[src/rtl/wb_arb_pkg.sv]
`default_nettype none
// ============================================================================
// Module   : wb_arb_pkg
// Purpose  : Shared definitions for the Wishbone core bus arbiter: FSM state
//            encodings, master indices and the fixed M0 (instruction master)
//            field values.
// Ports    : none (package)
// Revision : 1.0 - initial release
// ============================================================================
package wb_arb_pkg;

  localparam logic [1:0] ARB_IDLE    = 2'd0;
  localparam logic [1:0] ARB_BUSY_M0 = 2'd1;
  localparam logic [1:0] ARB_BUSY_M1 = 2'd2;

  typedef enum logic [1:0] {
    ST_IDLE    = ARB_IDLE,
    ST_BUSY_M0 = ARB_BUSY_M0,
    ST_BUSY_M1 = ARB_BUSY_M1
  } arb_state_t;

  // Master indices as stored in the grant / last_grant registers
  localparam logic MST_I = 1'b0;
  localparam logic MST_D = 1'b1;

  // The instruction master is read-only and always fetches whole words
  localparam logic M0_WE      = 1'b0;
  localparam logic M0_SEL_BIT = 1'b1;

endpackage
`default_nettype wire

[src/rtl/wb_arb_timeout.sv]
`default_nettype none
// ============================================================================
// Module   : wb_arb_timeout
// Purpose  : Bus-cycle watchdog. Counts enabled cycles since the last clear
//            and flags expiry on the TIMEOUT-th enabled cycle. TIMEOUT = 0
//            removes the counter and ties expire low.
// Ports    : clk    - clock
//            rst_n  - synchronous active-low reset
//            clr    - clear the count (held while the arbiter is idle)
//            en     - count this cycle (busy with no slave response)
//            expire - combinational: en is high and the count is TIMEOUT-1
// Revision : 1.0 - initial release
// ============================================================================
module wb_arb_timeout #(
  parameter int TIMEOUT = 255
) (
  input  logic clk,
  input  logic rst_n,
  input  logic clr,
  input  logic en,
  output logic expire
);

  generate
    if (TIMEOUT == 0) begin : g_disabled
      assign expire = 1'b0;
    end else begin : g_counter
      localparam int CNT_W = (TIMEOUT > 1) ? $clog2(TIMEOUT) : 1;
      localparam logic [CNT_W-1:0] LAST = CNT_W'(TIMEOUT - 1);

      logic [CNT_W-1:0] count;

      always_ff @(posedge clk) begin
        if (!rst_n) begin
          count <= '0;
        end else if (clr) begin
          count <= '0;
        end else if (en) begin
          count <= count + 1'b1;
        end
      end

      // Fires only on a cycle without ack/err, so a late ack always wins
      assign expire = en && (count == LAST);
    end
  endgenerate

endmodule
`default_nettype wire

[src/rtl/wb_core_bus_arbiter.sv]
`default_nettype none
// ============================================================================
// Module   : wb_core_bus_arbiter
// Purpose  : Shares one Wishbone classic single-beat slave port between the
//            core's instruction master (M0, read-only) and data master (M1).
//            Registered grant, fixed data-priority or round-robin, and a
//            watchdog that terminates stalled cycles with an error.
// Ports    : wb_clk_i, wb_rst_n_i      - clock, synchronous active-low reset
//            m0_wb_*                   - instruction master (adr/cyc/stb in,
//                                        dat/ack/err out)
//            m1_wb_*                   - data master (adr/dat/we/sel/cyc/stb
//                                        in, dat/ack/err out)
//            s_wb_*                    - shared slave port
//            busy_o                    - a master currently owns the slave
// Revision : 1.0 - initial release
// ============================================================================
module wb_core_bus_arbiter
  import wb_arb_pkg::*;
#(
  parameter int ADDR_W     = 32,
  parameter int DATA_W     = 32,
  parameter int DPORT_PRIO = 1,
  parameter int TIMEOUT    = 255
) (
  input  logic                wb_clk_i,
  input  logic                wb_rst_n_i,
  input  logic [ADDR_W-1:0]   m0_wb_adr_i,
  input  logic                m0_wb_cyc_i,
  input  logic                m0_wb_stb_i,
  output logic [DATA_W-1:0]   m0_wb_dat_o,
  output logic                m0_wb_ack_o,
  output logic                m0_wb_err_o,
  input  logic [ADDR_W-1:0]   m1_wb_adr_i,
  input  logic [DATA_W-1:0]   m1_wb_dat_i,
  input  logic                m1_wb_we_i,
  input  logic [DATA_W/8-1:0] m1_wb_sel_i,
  input  logic                m1_wb_cyc_i,
  input  logic                m1_wb_stb_i,
  output logic [DATA_W-1:0]   m1_wb_dat_o,
  output logic                m1_wb_ack_o,
  output logic                m1_wb_err_o,
  output logic [ADDR_W-1:0]   s_wb_adr_o,
  output logic [DATA_W-1:0]   s_wb_dat_o,
  output logic                s_wb_we_o,
  output logic [DATA_W/8-1:0] s_wb_sel_o,
  output logic                s_wb_cyc_o,
  output logic                s_wb_stb_o,
  input  logic [DATA_W-1:0]   s_wb_dat_i,
  input  logic                s_wb_ack_i,
  input  logic                s_wb_err_i,
  output logic                busy_o
);

  localparam int SEL_W = DATA_W / 8;

  arb_state_t state;
  logic       grant;
  logic       last_grant;

  logic req0, req1, pick;
  logic busy_m0, busy_m1, busy;
  logic g_cyc, g_stb;
  logic slave_resp, expire, release_now;

  assign req0    = m0_wb_cyc_i & m0_wb_stb_i;
  assign req1    = m1_wb_cyc_i & m1_wb_stb_i;
  assign busy_m0 = (state == ST_BUSY_M0);
  assign busy_m1 = (state == ST_BUSY_M1);
  assign busy    = busy_m0 | busy_m1;

  assign g_cyc      = busy_m1 ? m1_wb_cyc_i : m0_wb_cyc_i;
  assign g_stb      = busy_m1 ? m1_wb_stb_i : m0_wb_stb_i;
  assign slave_resp = s_wb_ack_i | s_wb_err_i;

  // Winner of the IDLE arbitration; only meaningful when someone requests
  always_comb begin
    pick = MST_I;
    if (req0 && req1) begin
      if (DPORT_PRIO != 0) begin
        pick = MST_D;
      end else begin
        pick = (last_grant == MST_D) ? MST_I : MST_D;
      end
    end else if (req1) begin
      pick = MST_D;
    end
  end

  // Counter is held clear while idle, so it starts from zero on BUSY entry
  wb_arb_timeout #(
    .TIMEOUT (TIMEOUT)
  ) u_timeout (
    .clk    (wb_clk_i),
    .rst_n  (wb_rst_n_i),
    .clr    (~busy),
    .en     (busy & ~slave_resp),
    .expire (expire)
  );

  // An abort (granted master drops cyc) also ends the tenure
  assign release_now = slave_resp | expire | ~g_cyc;

  always_ff @(posedge wb_clk_i) begin
    if (!wb_rst_n_i) begin
      state      <= ST_IDLE;
      grant      <= MST_I;
      last_grant <= MST_D;
    end else begin
      case (state)
        ST_IDLE: begin
          if (req0 || req1) begin
            grant <= pick;
            state <= (pick == MST_D) ? ST_BUSY_M1 : ST_BUSY_M0;
          end
        end
        ST_BUSY_M0, ST_BUSY_M1: begin
          if (release_now) begin
            state      <= ST_IDLE;
            last_grant <= grant;
          end
        end
        default: state <= ST_IDLE;
      endcase
    end
  end

  // Slave side: cyc/stb only while busy, and dropped in the watchdog cycle
  assign s_wb_cyc_o = busy & g_cyc & ~expire;
  assign s_wb_stb_o = busy & g_stb & ~expire;
  assign s_wb_adr_o = (grant == MST_D) ? m1_wb_adr_i : m0_wb_adr_i;
  assign s_wb_dat_o = (grant == MST_D) ? m1_wb_dat_i : '0;
  assign s_wb_sel_o = busy_m1 ? m1_wb_sel_i :
                      busy_m0 ? {SEL_W{M0_SEL_BIT}} : '0;
  assign s_wb_we_o  = s_wb_cyc_o & (busy_m1 ? m1_wb_we_i : M0_WE);

  // Master side: read data fans out, responses go to the owner only
  assign m0_wb_dat_o = s_wb_dat_i;
  assign m1_wb_dat_o = s_wb_dat_i;
  assign m0_wb_ack_o = busy_m0 & s_wb_ack_i;
  assign m1_wb_ack_o = busy_m1 & s_wb_ack_i;
  assign m0_wb_err_o = busy_m0 & (s_wb_err_i | expire);
  assign m1_wb_err_o = busy_m1 & (s_wb_err_i | expire);

  assign busy_o = busy;

endmodule
`default_nettype wire

[config.mk]
export PLATFORM = ihp-sg13g2
export DESIGN_NAME = wb_core_bus_arbiter
export DESIGN_NICKNAME = d
export VERILOG_FILES = /design/src/rtl/wb_arb_pkg.sv /design/src/rtl/wb_arb_timeout.sv /design/src/rtl/wb_core_bus_arbiter.sv
export SDC_FILE = /design/constraint.sdc
export NUM_CORES = 1
export LEC_CHECK = 0
export ABC_AREA = 1
export ABC_CLOCK_PERIOD_IN_PS = 1800
export BUFFER_PORTS_ARGS = -buffer_cell sg13g2_buf_2
export CAP_MARGIN = 20
export CORE_MARGIN = 20
export CORE_UTILIZATION = 32
export CTS_CLUSTER_SIZE = 5
export DETAILED_ROUTE_END_ITERATION = 7
export PLACE_DENSITY_LB_ADDON = 0.12
export REMOVE_ABC_BUFFERS = 1
export SLEW_MARGIN = 20
export SYNTH_ARGS = -nofsm -noshare
export SYNTH_HDL_FRONTEND = slang
export SYNTH_HIERARCHICAL = 1
export SYNTH_SLANG_ARGS = --single-unit
[constraint.sdc]
create_clock -name wb_clk_i -period 1.8 [get_ports wb_clk_i]
set_clock_uncertainty 0.2 [all_clocks]
set_input_delay 0.27 -clock wb_clk_i [delete_from_list [all_inputs] [get_ports wb_clk_i]]
set_output_delay 0.27 -clock wb_clk_i [all_outputs]
set_load 0.1 [all_outputs]
==> results of run 1 <==
==> per-stage QoR <==
stage               total power [mW]  setup TNS (ns)  hold slack [ns]  worst slack, ns  instances
floorplan                      0.803           -6.27           0.0812           -0.397        204
global placement                1.10               0           0.0959           0.0626        408
detailed placement              1.10               0           0.0965           0.0265        408
CTS                             1.22               0           0.0619          0.00173        428
global route                    1.25          -0.687           0.0818           -0.182        427
finish                          1.21          -0.176           0.0725          -0.0689        427
==> logic make-up after synthesis <==
group / synth area share, %
buffers and inverters: 29.3
AOI/OAI and AO/OA: 3.74
and+or+nand+nor: 27.3
muxes: 20.3
other: 0.508
DFF: 18.9
==> area by class of cell <==
type	instances	area share, %
timing repair buffer	219	52.4
inverter	48	5.37
multi-input combinational	134	29.2
tie	11	1.55
clock buffer	3	0.847
clock inverter	1	0.106
sequential	11	10.6
==> Yosys cell counts <==
| cell type | count | area, sq um |
|---|---|---|
| inv_4 | 2 | 21.8 |
| inv_1 | 45 | 245 |
| tiehi | 2 | 14.5 |
| nor2_1 | 11 | 79.8 |
| a21oi_1 | 4 | 36.3 |
| a21o_1 | 4 | 50.8 |
| nand2b_1 | 2 | 18.1 |
| buf_4 | 1 | 14.5 |
| nand2_2 | 4 | 43.5 |
| nor2b_1 | 1 | 9.07 |
| o21ai_1 | 1 | 9.07 |
| nand2_1 | 45 | 327 |
| mux2_1 | 32 | 581 |
| dfrbpq_1 | 11 | 539 |
| buf_2 | 4 | 36.3 |
| nand3_1 | 5 | 45.4 |
| buf_8 | 2 | 47.2 |
| and3_1 | 1 | 12.7 |
| buf_1 | 64 | 464 |
| inv_2 | 1 | 7.26 |
| and2_1 | 1 | 9.07 |
| nand4_1 | 4 | 43.5 |
| nor2b_2 | 5 | 63.5 |
| nor3_1 | 7 | 63.5 |
| a22oi_1 | 1 | 10.8 |
| nor2_2 | 6 | 65.3 |
==> where the power goes <==
group	switching, mW	internal (mW)	total (mW)
logic	0.482	0.280	0.762
clock network	0.0484	0.0628	0.111
registers	0.00442	0.335	0.340
==> worst max-delay path: stages (launching register included) <==
cell and delay (ns):
dfrbpq_2 0.21, inv_4 0.03, nor2_2 0.07, nor2_2 0.06, nor2b_2 0.06, nand2_2 0.06
nor2b_2 0.07, nand4_1 0.17, nor3_2 0.14, inv_2 0.09, nand2_2 0.04, inv_2 0.03
and3_2 0.10, buf_16 0.09
==> metal layers <==
layer / part of all wire [%] / vias up / global-route usage [%]
Metal4: 1.7 / 44 / 0.0264
Metal3: 50 / 97 / 18.3
Metal1: - / 1067 / -
Metal2: 41 / 957 / 18.1
Metal5: 6.9 / - / 2.72
==> flip-flops by register name, indices dropped and copies added, names as in the netlist <==
name and count:
state 2, grant 1, u_timeout/g_counter.count 8
==> timing repair <==
action,4_1_cts,5_1_grt
setup buffers,16,3
pin swaps,4,10
gates cloned,0,0
setup endpoints to repair,5,8
resized for setup,10,3
==> path summary, 6_finish.rpt <==
kind                             endpoint  slack, ns  depth (start not counted)
min reg2reg  u_timeout/g_counter.count[5]       0.10                          2
min                                 grant       0.07                          3
max                             s_wb_we_o      -0.07                         13
max reg2reg  u_timeout/g_counter.count[7]       0.16                         17
==> flow_metrics.py, run 1 <==
metrics = {
    "run_status": {
        "status": "complete, but fails checks",
        "violations": "setup timing",
    },
    "clocking": {
        "ctsHoldBuffers": 0,
        "cts_buffers": 3,
        "h-tree-depth": 1,
        "cts-root-buf": "buf_4",
        "clkSinkCount": 11,
        "clock_latency_ns": 0.17,
        "cts_tree": "built",
        "clock_path_buffers": 2,
        "clk_pin_slew_ns": 0.04,
    },
    "cells_and_area": {
        "fin_util_pct": 60.2,
        "fin_nets": 569,
        "final_cell_mix": "buf_2 (170), inv_1 (45), nand2_1 (44)",
        "nFillCells": 474,
        "n_antenna_cell": 0,
        "synthToLayoutAreaGrowth_pct": 79.9,
        "multi_input_area_sq_um": 1500,
        "fin_area_sq_um": 5140,
        "regArea_sq_um": 543,
        "drive_above_1_share_pct": 52.5,
        "mostFrequentLayoutCell": "buf_2",
    },
    "sta": {
        "fin_crit_ns": 1.87,
        "finalCritPeriodShare_pct": 104,
        "drv_fanout": 0,
        "setup_slack_ns": -0.0689,
        "worstMarginPinSlew_ns": 0.231,
        "maxSlewViolCount": 0,
        "fmax_ghz": 0.535,
        "rsz0062_at_grt": "true",
        "slew_headroom_pct": 90.8,
        "hold_viol": 0,
        "setup-violations-final": 4,
    },
    "die": {
        "start_util_pct": 33.5,
        "core_sq_um": 8530,
        "fp.dieH_microns": 135,
        "die_w_microns": 135,
        "dieArea_sq_um": 18100,
        "num_rows": 24,
        "io_pins": 281,
        "num_tap_cells": 0,
    },
    "route": {
        "vias": 2165,
        "antenna_left": 0,
        "metal4_length_microns": 245,
        "drtIter0Drc": 110,
        "drtPass1Iterations": 6,
        "avgViaCountPerCell": 5.07,
        "drc_errors": 0,
        "wl_metal2_microns": 5860,
        "wl_metal3_microns": 7230,
        "wire_per_inst_microns": 33.6,
        "wl_microns": 14300,
    },
    "global_routing": {
        "grt_pass1_vias": 2070,
        "antenna_found_initial": 0,
        "grt_usage_pct": 9.91,
        "grt_max_degree": 9,
        "grt_overflow_total": 0,
        "grt_pass1_wl_microns": 18100,
    },
    "yosys": {
        "synth_cell_types": 26,
        "ys_warn_count": 4,
        "syn_area_per_cell_sq_um": 10.7,
        "syn_area_sq_um": 2860,
        "yosys_register_bits": 11,
        "seq_area_frac_synth_pct": 18.9,
        "postSynthCellCount": 266,
    },
    "place": {
        "port-buffer-count": 184,
        "post-dp-hpwl_microns": 12800,
        "gp_congestion": 0.614,
        "placed_cell_area_sq_um": 4940,
    },
    "critical_path": {
        "cp_max_fo": 4,
        "cp-start-kind": "flop",
        "crit_arrival_ns": 1.40,
        "critPathRequiredTime_ns": 1.33,
        "path_class": "reg2out",
        "r2r-start": "state[0]",
        "endpoint_kind": "output pin",
        "cp-startpoint": "state[0]",
    },
    "worst_hold_path": {
        "hold_path_class": "in2reg",
        "hp-start": "wb_rst_n_i",
    },
    "power": {
        "peakVddDrop_uv": 1390,
        "p_leak_nw": 264,
        "power_density_nw_per_um2": 236,
    },
    "flow_run": {
        "maxCapViolCount": 0,
    },
}
(Power assumes the default switching activity.)
==> run 2: changes to the inputs <==
- CAP_MARGIN: 20 -> 25
- CELL_PAD_IN_SITES_DETAIL_PLACEMENT: default -> 0
- CELL_PAD_IN_SITES_GLOBAL_PLACEMENT: default -> 1
- CORE_UTILIZATION: 32 -> 19
- PLACE_DENSITY_LB_ADDON: 0.12 -> 0.1
==> run 2 against run 1 <==
The flow still finishes with violations (setup timing). Combinational power fell by 13%. Via count fell by 4.8%. Critical endpoint is now m0_wb_err_o. Flip-flop and latch count unchanged. Non-clock buffer count is the same. Fmax is 1.5% higher. Core utilization is 28 points lower. Power decreased by 6.7%. Critical path depth decreased by 1. Final area fell by 11%. Sequential power hardly changed. First-iteration DRC count fell by 35%.
==> flow_metrics.py, run 2 (synthesis results as in run 1) <==
metrics = {
    "worst_hold_path": {
        "hold_depth": 3,
        "worstHoldEndpoint": "grant",
        "hold_path_class": "in2reg",
        "hp-start": "wb_rst_n_i",
    },
    "power": {
        "p_int_mw": 0.598,
        "p_clk_share_pct": 11.5,
        "seq_power_share_pct": 29.9,
        "switching_share_pct": 47.2,
        "switchingPower_mw": 0.534,
        "p_comb_share_pct": 58.7,
        "peakVddDrop_uv": 2640,
        "p_leak_nw": 640,
        "power_density_nw_per_um2": 247,
        "power_mw": 1.13,
    },
    "cells_and_area": {
        "fin_util_pct": 32.0,
        "top_register": "u_timeout/g_counter.count",
        "largest_reg_flops": 8,
        "drive_above_1_share_pct": 51.8,
        "mostFrequentLayoutCell": "buf_2",
        "top_regs": "u_timeout/g_counter.count (8), state (2), grant (1)",
        "fin_cells": 427,
        "synthToLayoutAreaGrowth_pct": 60.6,
        "final_cell_mix": "buf_2 (183), nand2_1 (45), inv_1 (45)",
        "n_antenna_cell": 0,
        "nFillCells": 995,
        "fin_nets": 569,
    },
    "route": {
        "drc_errors": 0,
        "drtPass1Iterations": 4,
        "antenna_left": 0,
        "drtIter0Drc": 71,
        "vias": 2062,
        "wl_microns": 13600,
        "avgViaCountPerCell": 4.83,
        "wire_per_inst_microns": 32.0,
    },
    "critical_path": {
        "r2r-start": "state[1]",
        "endpoint_kind": "output pin",
        "path_class": "reg2out",
        "r2r_end": "state[1]",
        "cp_max_fo": 4,
        "critPathRequiredTime_ns": 1.33,
        "cp-start-kind": "flop",
        "reg2regPathDepth": 14,
        "slowest_delay_ns": 0.22,
        "crit_arrival_ns": 1.37,
        "path_cells": "inv_4, nor2_2, nor2_2, nor2b_2, nand2_2, nor2b_2, nand4_1, nor3_2, inv_2, buf_2, a21oi_2, buf_16",
        "r2r_slack_ns": 0.26,
        "crit_slowest_cell": "dfrbpq_2",
    },
    "global_routing": {
        "grt_max_degree": 9,
        "grt_pass1_vias": 2069,
        "grt_overflow_total": 0,
        "antenna_found_initial": 0,
        "grt_pass1_wl_microns": 17500,
        "grt_usage_pct": 6.35,
    },
    "die": {
        "start_util_pct": 19.9,
        "num_tap_cells": 0,
        "fp.dieH_microns": 163,
        "io_pins": 281,
        "dieArea_sq_um": 26500,
        "num_rows": 31,
        "core_sq_um": 14300,
        "die_w_microns": 163,
    },
    "run_status": {
        "status": "complete, but fails checks",
        "violations": "setup timing",
    },
    "clocking": {
        "cts_tree": "built",
        "cts-root-buf": "buf_4",
        "cts_buffers": 3,
        "h-tree-depth": 1,
        "clock_latency_ns": 0.18,
        "clkSinkCount": 11,
        "ctsHoldBuffers": 0,
        "clk_pin_slew_ns": 0.05,
        "clock_path_buffers": 2,
    },
    "place": {
        "port-buffer-count": 184,
        "placedCellCount": 409,
        "post-dp-hpwl_microns": 12200,
        "dp_slack_ns": 0.00687,
        "gp_congestion": 0.596,
    },
    "sta": {
        "fin_setup_tns_ns": -0.0870,
        "fin_crit_ns": 1.84,
        "maxSlewViolCount": 0,
        "slew_headroom_pct": 90.8,
        "drv_fanout": 0,
        "rsz0062_at_grt": "true",
        "fmax_ghz": 0.543,
        "finalCritPeriodShare_pct": 102,
        "setup_slack_ns": -0.0410,
        "worstMarginPinSlew_ns": 0.231,
        "hold_viol": 0,
        "setup-violations-final": 4,
    },
    "flow_run": {
        "maxCapViolCount": 0,
    },
}
-- run 2: cell count changes in the layout (fill, tap and decap cells not counted) --
| cell | change |
|---|---|
| nand2_1 | +1 |
| buf_16 | -15 |
| buf_1 | +2 |
| nand2_2 | -1 |
| buf_2 | +13 |
-- run 2: timing repair --
action,CTS,global route
setup buffers,12,4
pin swaps,6,6
resized for setup,9,5
endpoints found under the setup margin,5,6
-- run 2: how the worst max path moves through the flow --
| stage | from | to | cells past startpoint |
|---|---|---|---|
| 2_1_floorplan | state[1] | s_wb_we_o | 12 |
| 3_3_place_gp | s_wb_ack_i | m1_wb_err_o | 10 |
| 3_5_place_dp | s_wb_ack_i | m0_wb_err_o | 10 |
| 4_1_cts | state[0] | m1_wb_err_o | 12 |
| 6_report | state[1] | m0_wb_err_o | 12 |
| 5_1_grt | state[1] | m0_wb_err_o | 12 |
-- run 2: per-layer routing --
layer,up-vias,track usage (%),wire (microns)
Metal2,936,11.1,5310
Metal4,25,0,67
Metal1,1063,-,-
Metal5,-,1.53,835
Metal3,38,12.3,7440
-- run 2: layout make-up --
class / count / area [sq um] / share of cell area, %
Clock buffer: 3 / 43.5 / 0.949
Clock inverter: 1 / 5.44 / 0.119
Inverter: 48 / 276 / 6.01
Multi-Input combinational cell: 134 / 1500 / 32.6
Sequential cell: 11 / 543 / 11.8
Tie cell: 11 / 79.8 / 1.74
Timing Repair Buffer: 219 / 2140 / 46.7
-- run 2: metrics by stage --
step	hold slack, ns	cell area, sq um
after floorplan	0.0812	2360
after global placement	0.108	4390
after detailed placement	0.104	4390
after CTS	0.0577	4550
after global routing	0.0711	4590
final	0.0605	4590
-- run 2: worst max-delay path: cells and delay by family (launching register included) --
family	cells	cell delay (ns)
compound gates	1	0.11
buf+inv	4	0.31
flops	1	0.22
simple gates	7	0.56
-- run 2: power by group through the flow --
stage          clock [mW]  sequential, mW  combinational [mW]
2_1_floorplan           0           0.354               0.449
3_3_place_gp            0           0.343               0.654
3_5_place_dp            0           0.343               0.651
4_1_cts             0.132           0.338               0.661
5_1_grt             0.141           0.338               0.690
6_report            0.130           0.338               0.664
==> run 3: changes to the inputs <==
- PLACE_DENSITY: default -> 0.85
- PLACE_DENSITY_LB_ADDON: 0.1 -> default
==> run 3 against run 2 <==
The flow still finishes with violations (setup timing). Fmax fell by 0.63%. Non-clock buffer count increased by 22. Via count rose by 10%. Clock power shrank 8%. Count of clock-buffer cells in the layout stayed put. Die area is the same. Register-to-register slack worse by 0.24 ns. Critical path type unchanged. Largest power group unchanged.
==> flow_metrics.py, run 3 (synthesis results as in run 1) <==
metrics = {
    "sta": {
        "fin_setup_tns_ns": -0.137,
        "hold_viol": 0,
        "fmax_ghz": 0.540,
        "fin_crit_ns": 1.85,
        "rsz0062_at_grt": "true",
        "setup_slack_ns": -0.0527,
        "setup-violations-final": 4,
        "finalCritPeriodShare_pct": 103,
        "slew_headroom_pct": 90.7,
        "whs_ns": 0.0813,
        "drv_fanout": 0,
        "worstMarginPinSlew_ns": 0.234,
        "maxSlewViolCount": 0,
    },
    "cells_and_area": {
        "top_regs": "u_timeout/g_counter.count (8), state (2), grant (1)",
        "drive_above_1_share_pct": 50.8,
        "fin_nets": 591,
        "final_cell_mix": "buf_2 (181), buf_1 (49), nand2_1 (44), inv_1 (44), mux2_1 (32)",
        "mostFrequentLayoutCell": "buf_2",
        "n_antenna_cell": 0,
        "synthToLayoutAreaGrowth_pct": 68.8,
        "multi_input_area_sq_um": 1520,
        "fin_util_pct": 33.6,
        "fin_cells": 449,
        "largest_reg_flops": 8,
        "top_register": "u_timeout/g_counter.count",
        "nFillCells": 981,
        "regArea_sq_um": 543,
    },
    "clocking": {
        "cts_buffers": 3,
        "clkSinkCount": 11,
        "clock_path_buffers": 2,
        "cts-root-buf": "buf_4",
        "clk_pin_slew_ns": 0.05,
        "ctsHoldBuffers": 0,
        "cts_tree": "built",
        "clock_latency_ns": 0.17,
        "h-tree-depth": 1,
    },
    "place": {
        "dp_slack_ns": -0.0211,
        "placedCellCount": 408,
        "port-buffer-count": 184,
        "post-dp-hpwl_microns": 11800,
        "gp_congestion": 0.617,
    },
    "critical_path": {
        "crit_arrival_ns": 1.38,
        "path_class": "reg2out",
        "endpoint_kind": "output pin",
        "cp_max_fo": 4,
        "cp-start-kind": "flop",
        "critPathRequiredTime_ns": 1.33,
    },
    "route": {
        "metal4_length_microns": 443,
        "wl_metal3_microns": 7620,
        "vias": 2274,
        "avgViaCountPerCell": 5.06,
        "antenna_left": 0,
        "drc_errors": 0,
        "wire_per_inst_microns": 31.0,
        "wl_microns": 13900,
        "wl_metal2_microns": 5170,
        "drtPass1Iterations": 4,
        "drtIter0Drc": 108,
    },
    "die": {
        "num_tap_cells": 0,
        "fp.dieH_microns": 163,
        "start_util_pct": 19.9,
        "dieArea_sq_um": 26500,
        "num_rows": 31,
        "core_sq_um": 14300,
        "io_pins": 281,
        "die_w_microns": 163,
    },
    "run_status": {
        "status": "complete, but fails checks",
        "violations": "setup timing",
    },
    "power": {
        "power_density_nw_per_um2": 235,
        "peakVddDrop_uv": 3280,
        "p_leak_nw": 628,
    },
    "global_routing": {
        "grt_max_degree": 9,
        "grt_overflow_total": 0,
        "grt_pass1_wl_microns": 18300,
        "grt_usage_pct": 6.45,
        "grt_pass1_vias": 2265,
        "antenna_found_initial": 0,
    },
    "flow_run": {
        "maxCapViolCount": 0,
    },
    "worst_hold_path": {
        "hold_path_class": "in2reg",
    },
}
-- run 3: what timing repair did --
action,4_1_cts,5_1_grt
setup buffers,43,8
resized for setup,13,12
pin swaps,8,11
setup endpoints to repair,5,15
-- run 3: through the flow --
stage / power, mW / instance area, sq um
6_report: 1.14 / 4820
3_3_place_gp: 0.994 / 4390
2_1_floorplan: 0.803 / 2360
3_5_place_dp: 0.997 / 4390
5_1_grt: 1.17 / 4820
4_1_cts: 1.13 / 4810
-- run 3: path summary, 6_finish.rpt --
| check | startpoint | to | slack, ns | cells past startpoint |
|---|---|---|---|---|
| worst max-delay path | state[0] | m0_wb_err_o | -0.05 | 12 |
| worst min-delay path | wb_rst_n_i | grant | 0.08 | 3 |
| worst max register to register | state[0] | u_timeout/g_counter.count[5] | 0.02 | 19 |
| worst min register to register | u_timeout/g_counter.count[5] | u_timeout/g_counter.count[5] | 0.11 | 2 |
-- run 3: layer usage --
layer | part of all wire (%) | GRT usage (%)
Metal5 | 4.9 | 1.30
Metal4 | 3.2 | 0.104
Metal3 | 55 | 12.4
Metal2 | 37 | 11.7
-- run 3: cell type report --
class / instances / share of cell area, %
Inverter: 48 / 5.75
Clock buffer: 3 / 0.903
Multi-Input combinational cell: 134 / 31.5
Tie cell: 11 / 1.65
Sequential cell: 11 / 11.2
Timing Repair Buffer: 241 / 48.9
Clock inverter: 1 / 0.113
-- run 3: report_power, final --
group          internal, mW  total (mW)  switching [mW]
logic                 0.207       0.677           0.470
clock network        0.0630       0.119          0.0556
registers             0.335       0.339         0.00452
total                 0.605        1.14           0.530
-- run 3: worst max-delay path: stages, from the launching register on --
cell and delay (ns):
dfrbpq_2 0.23, inv_4 0.04, nor2_2 0.07, nor2_2 0.05
nor2b_2 0.07, nand2_2 0.06, nor2b_2 0.06, nand4_1 0.13
nor3_2 0.13, inv_2 0.07, buf_1 0.09, a21oi_2 0.10
buf_16 0.12
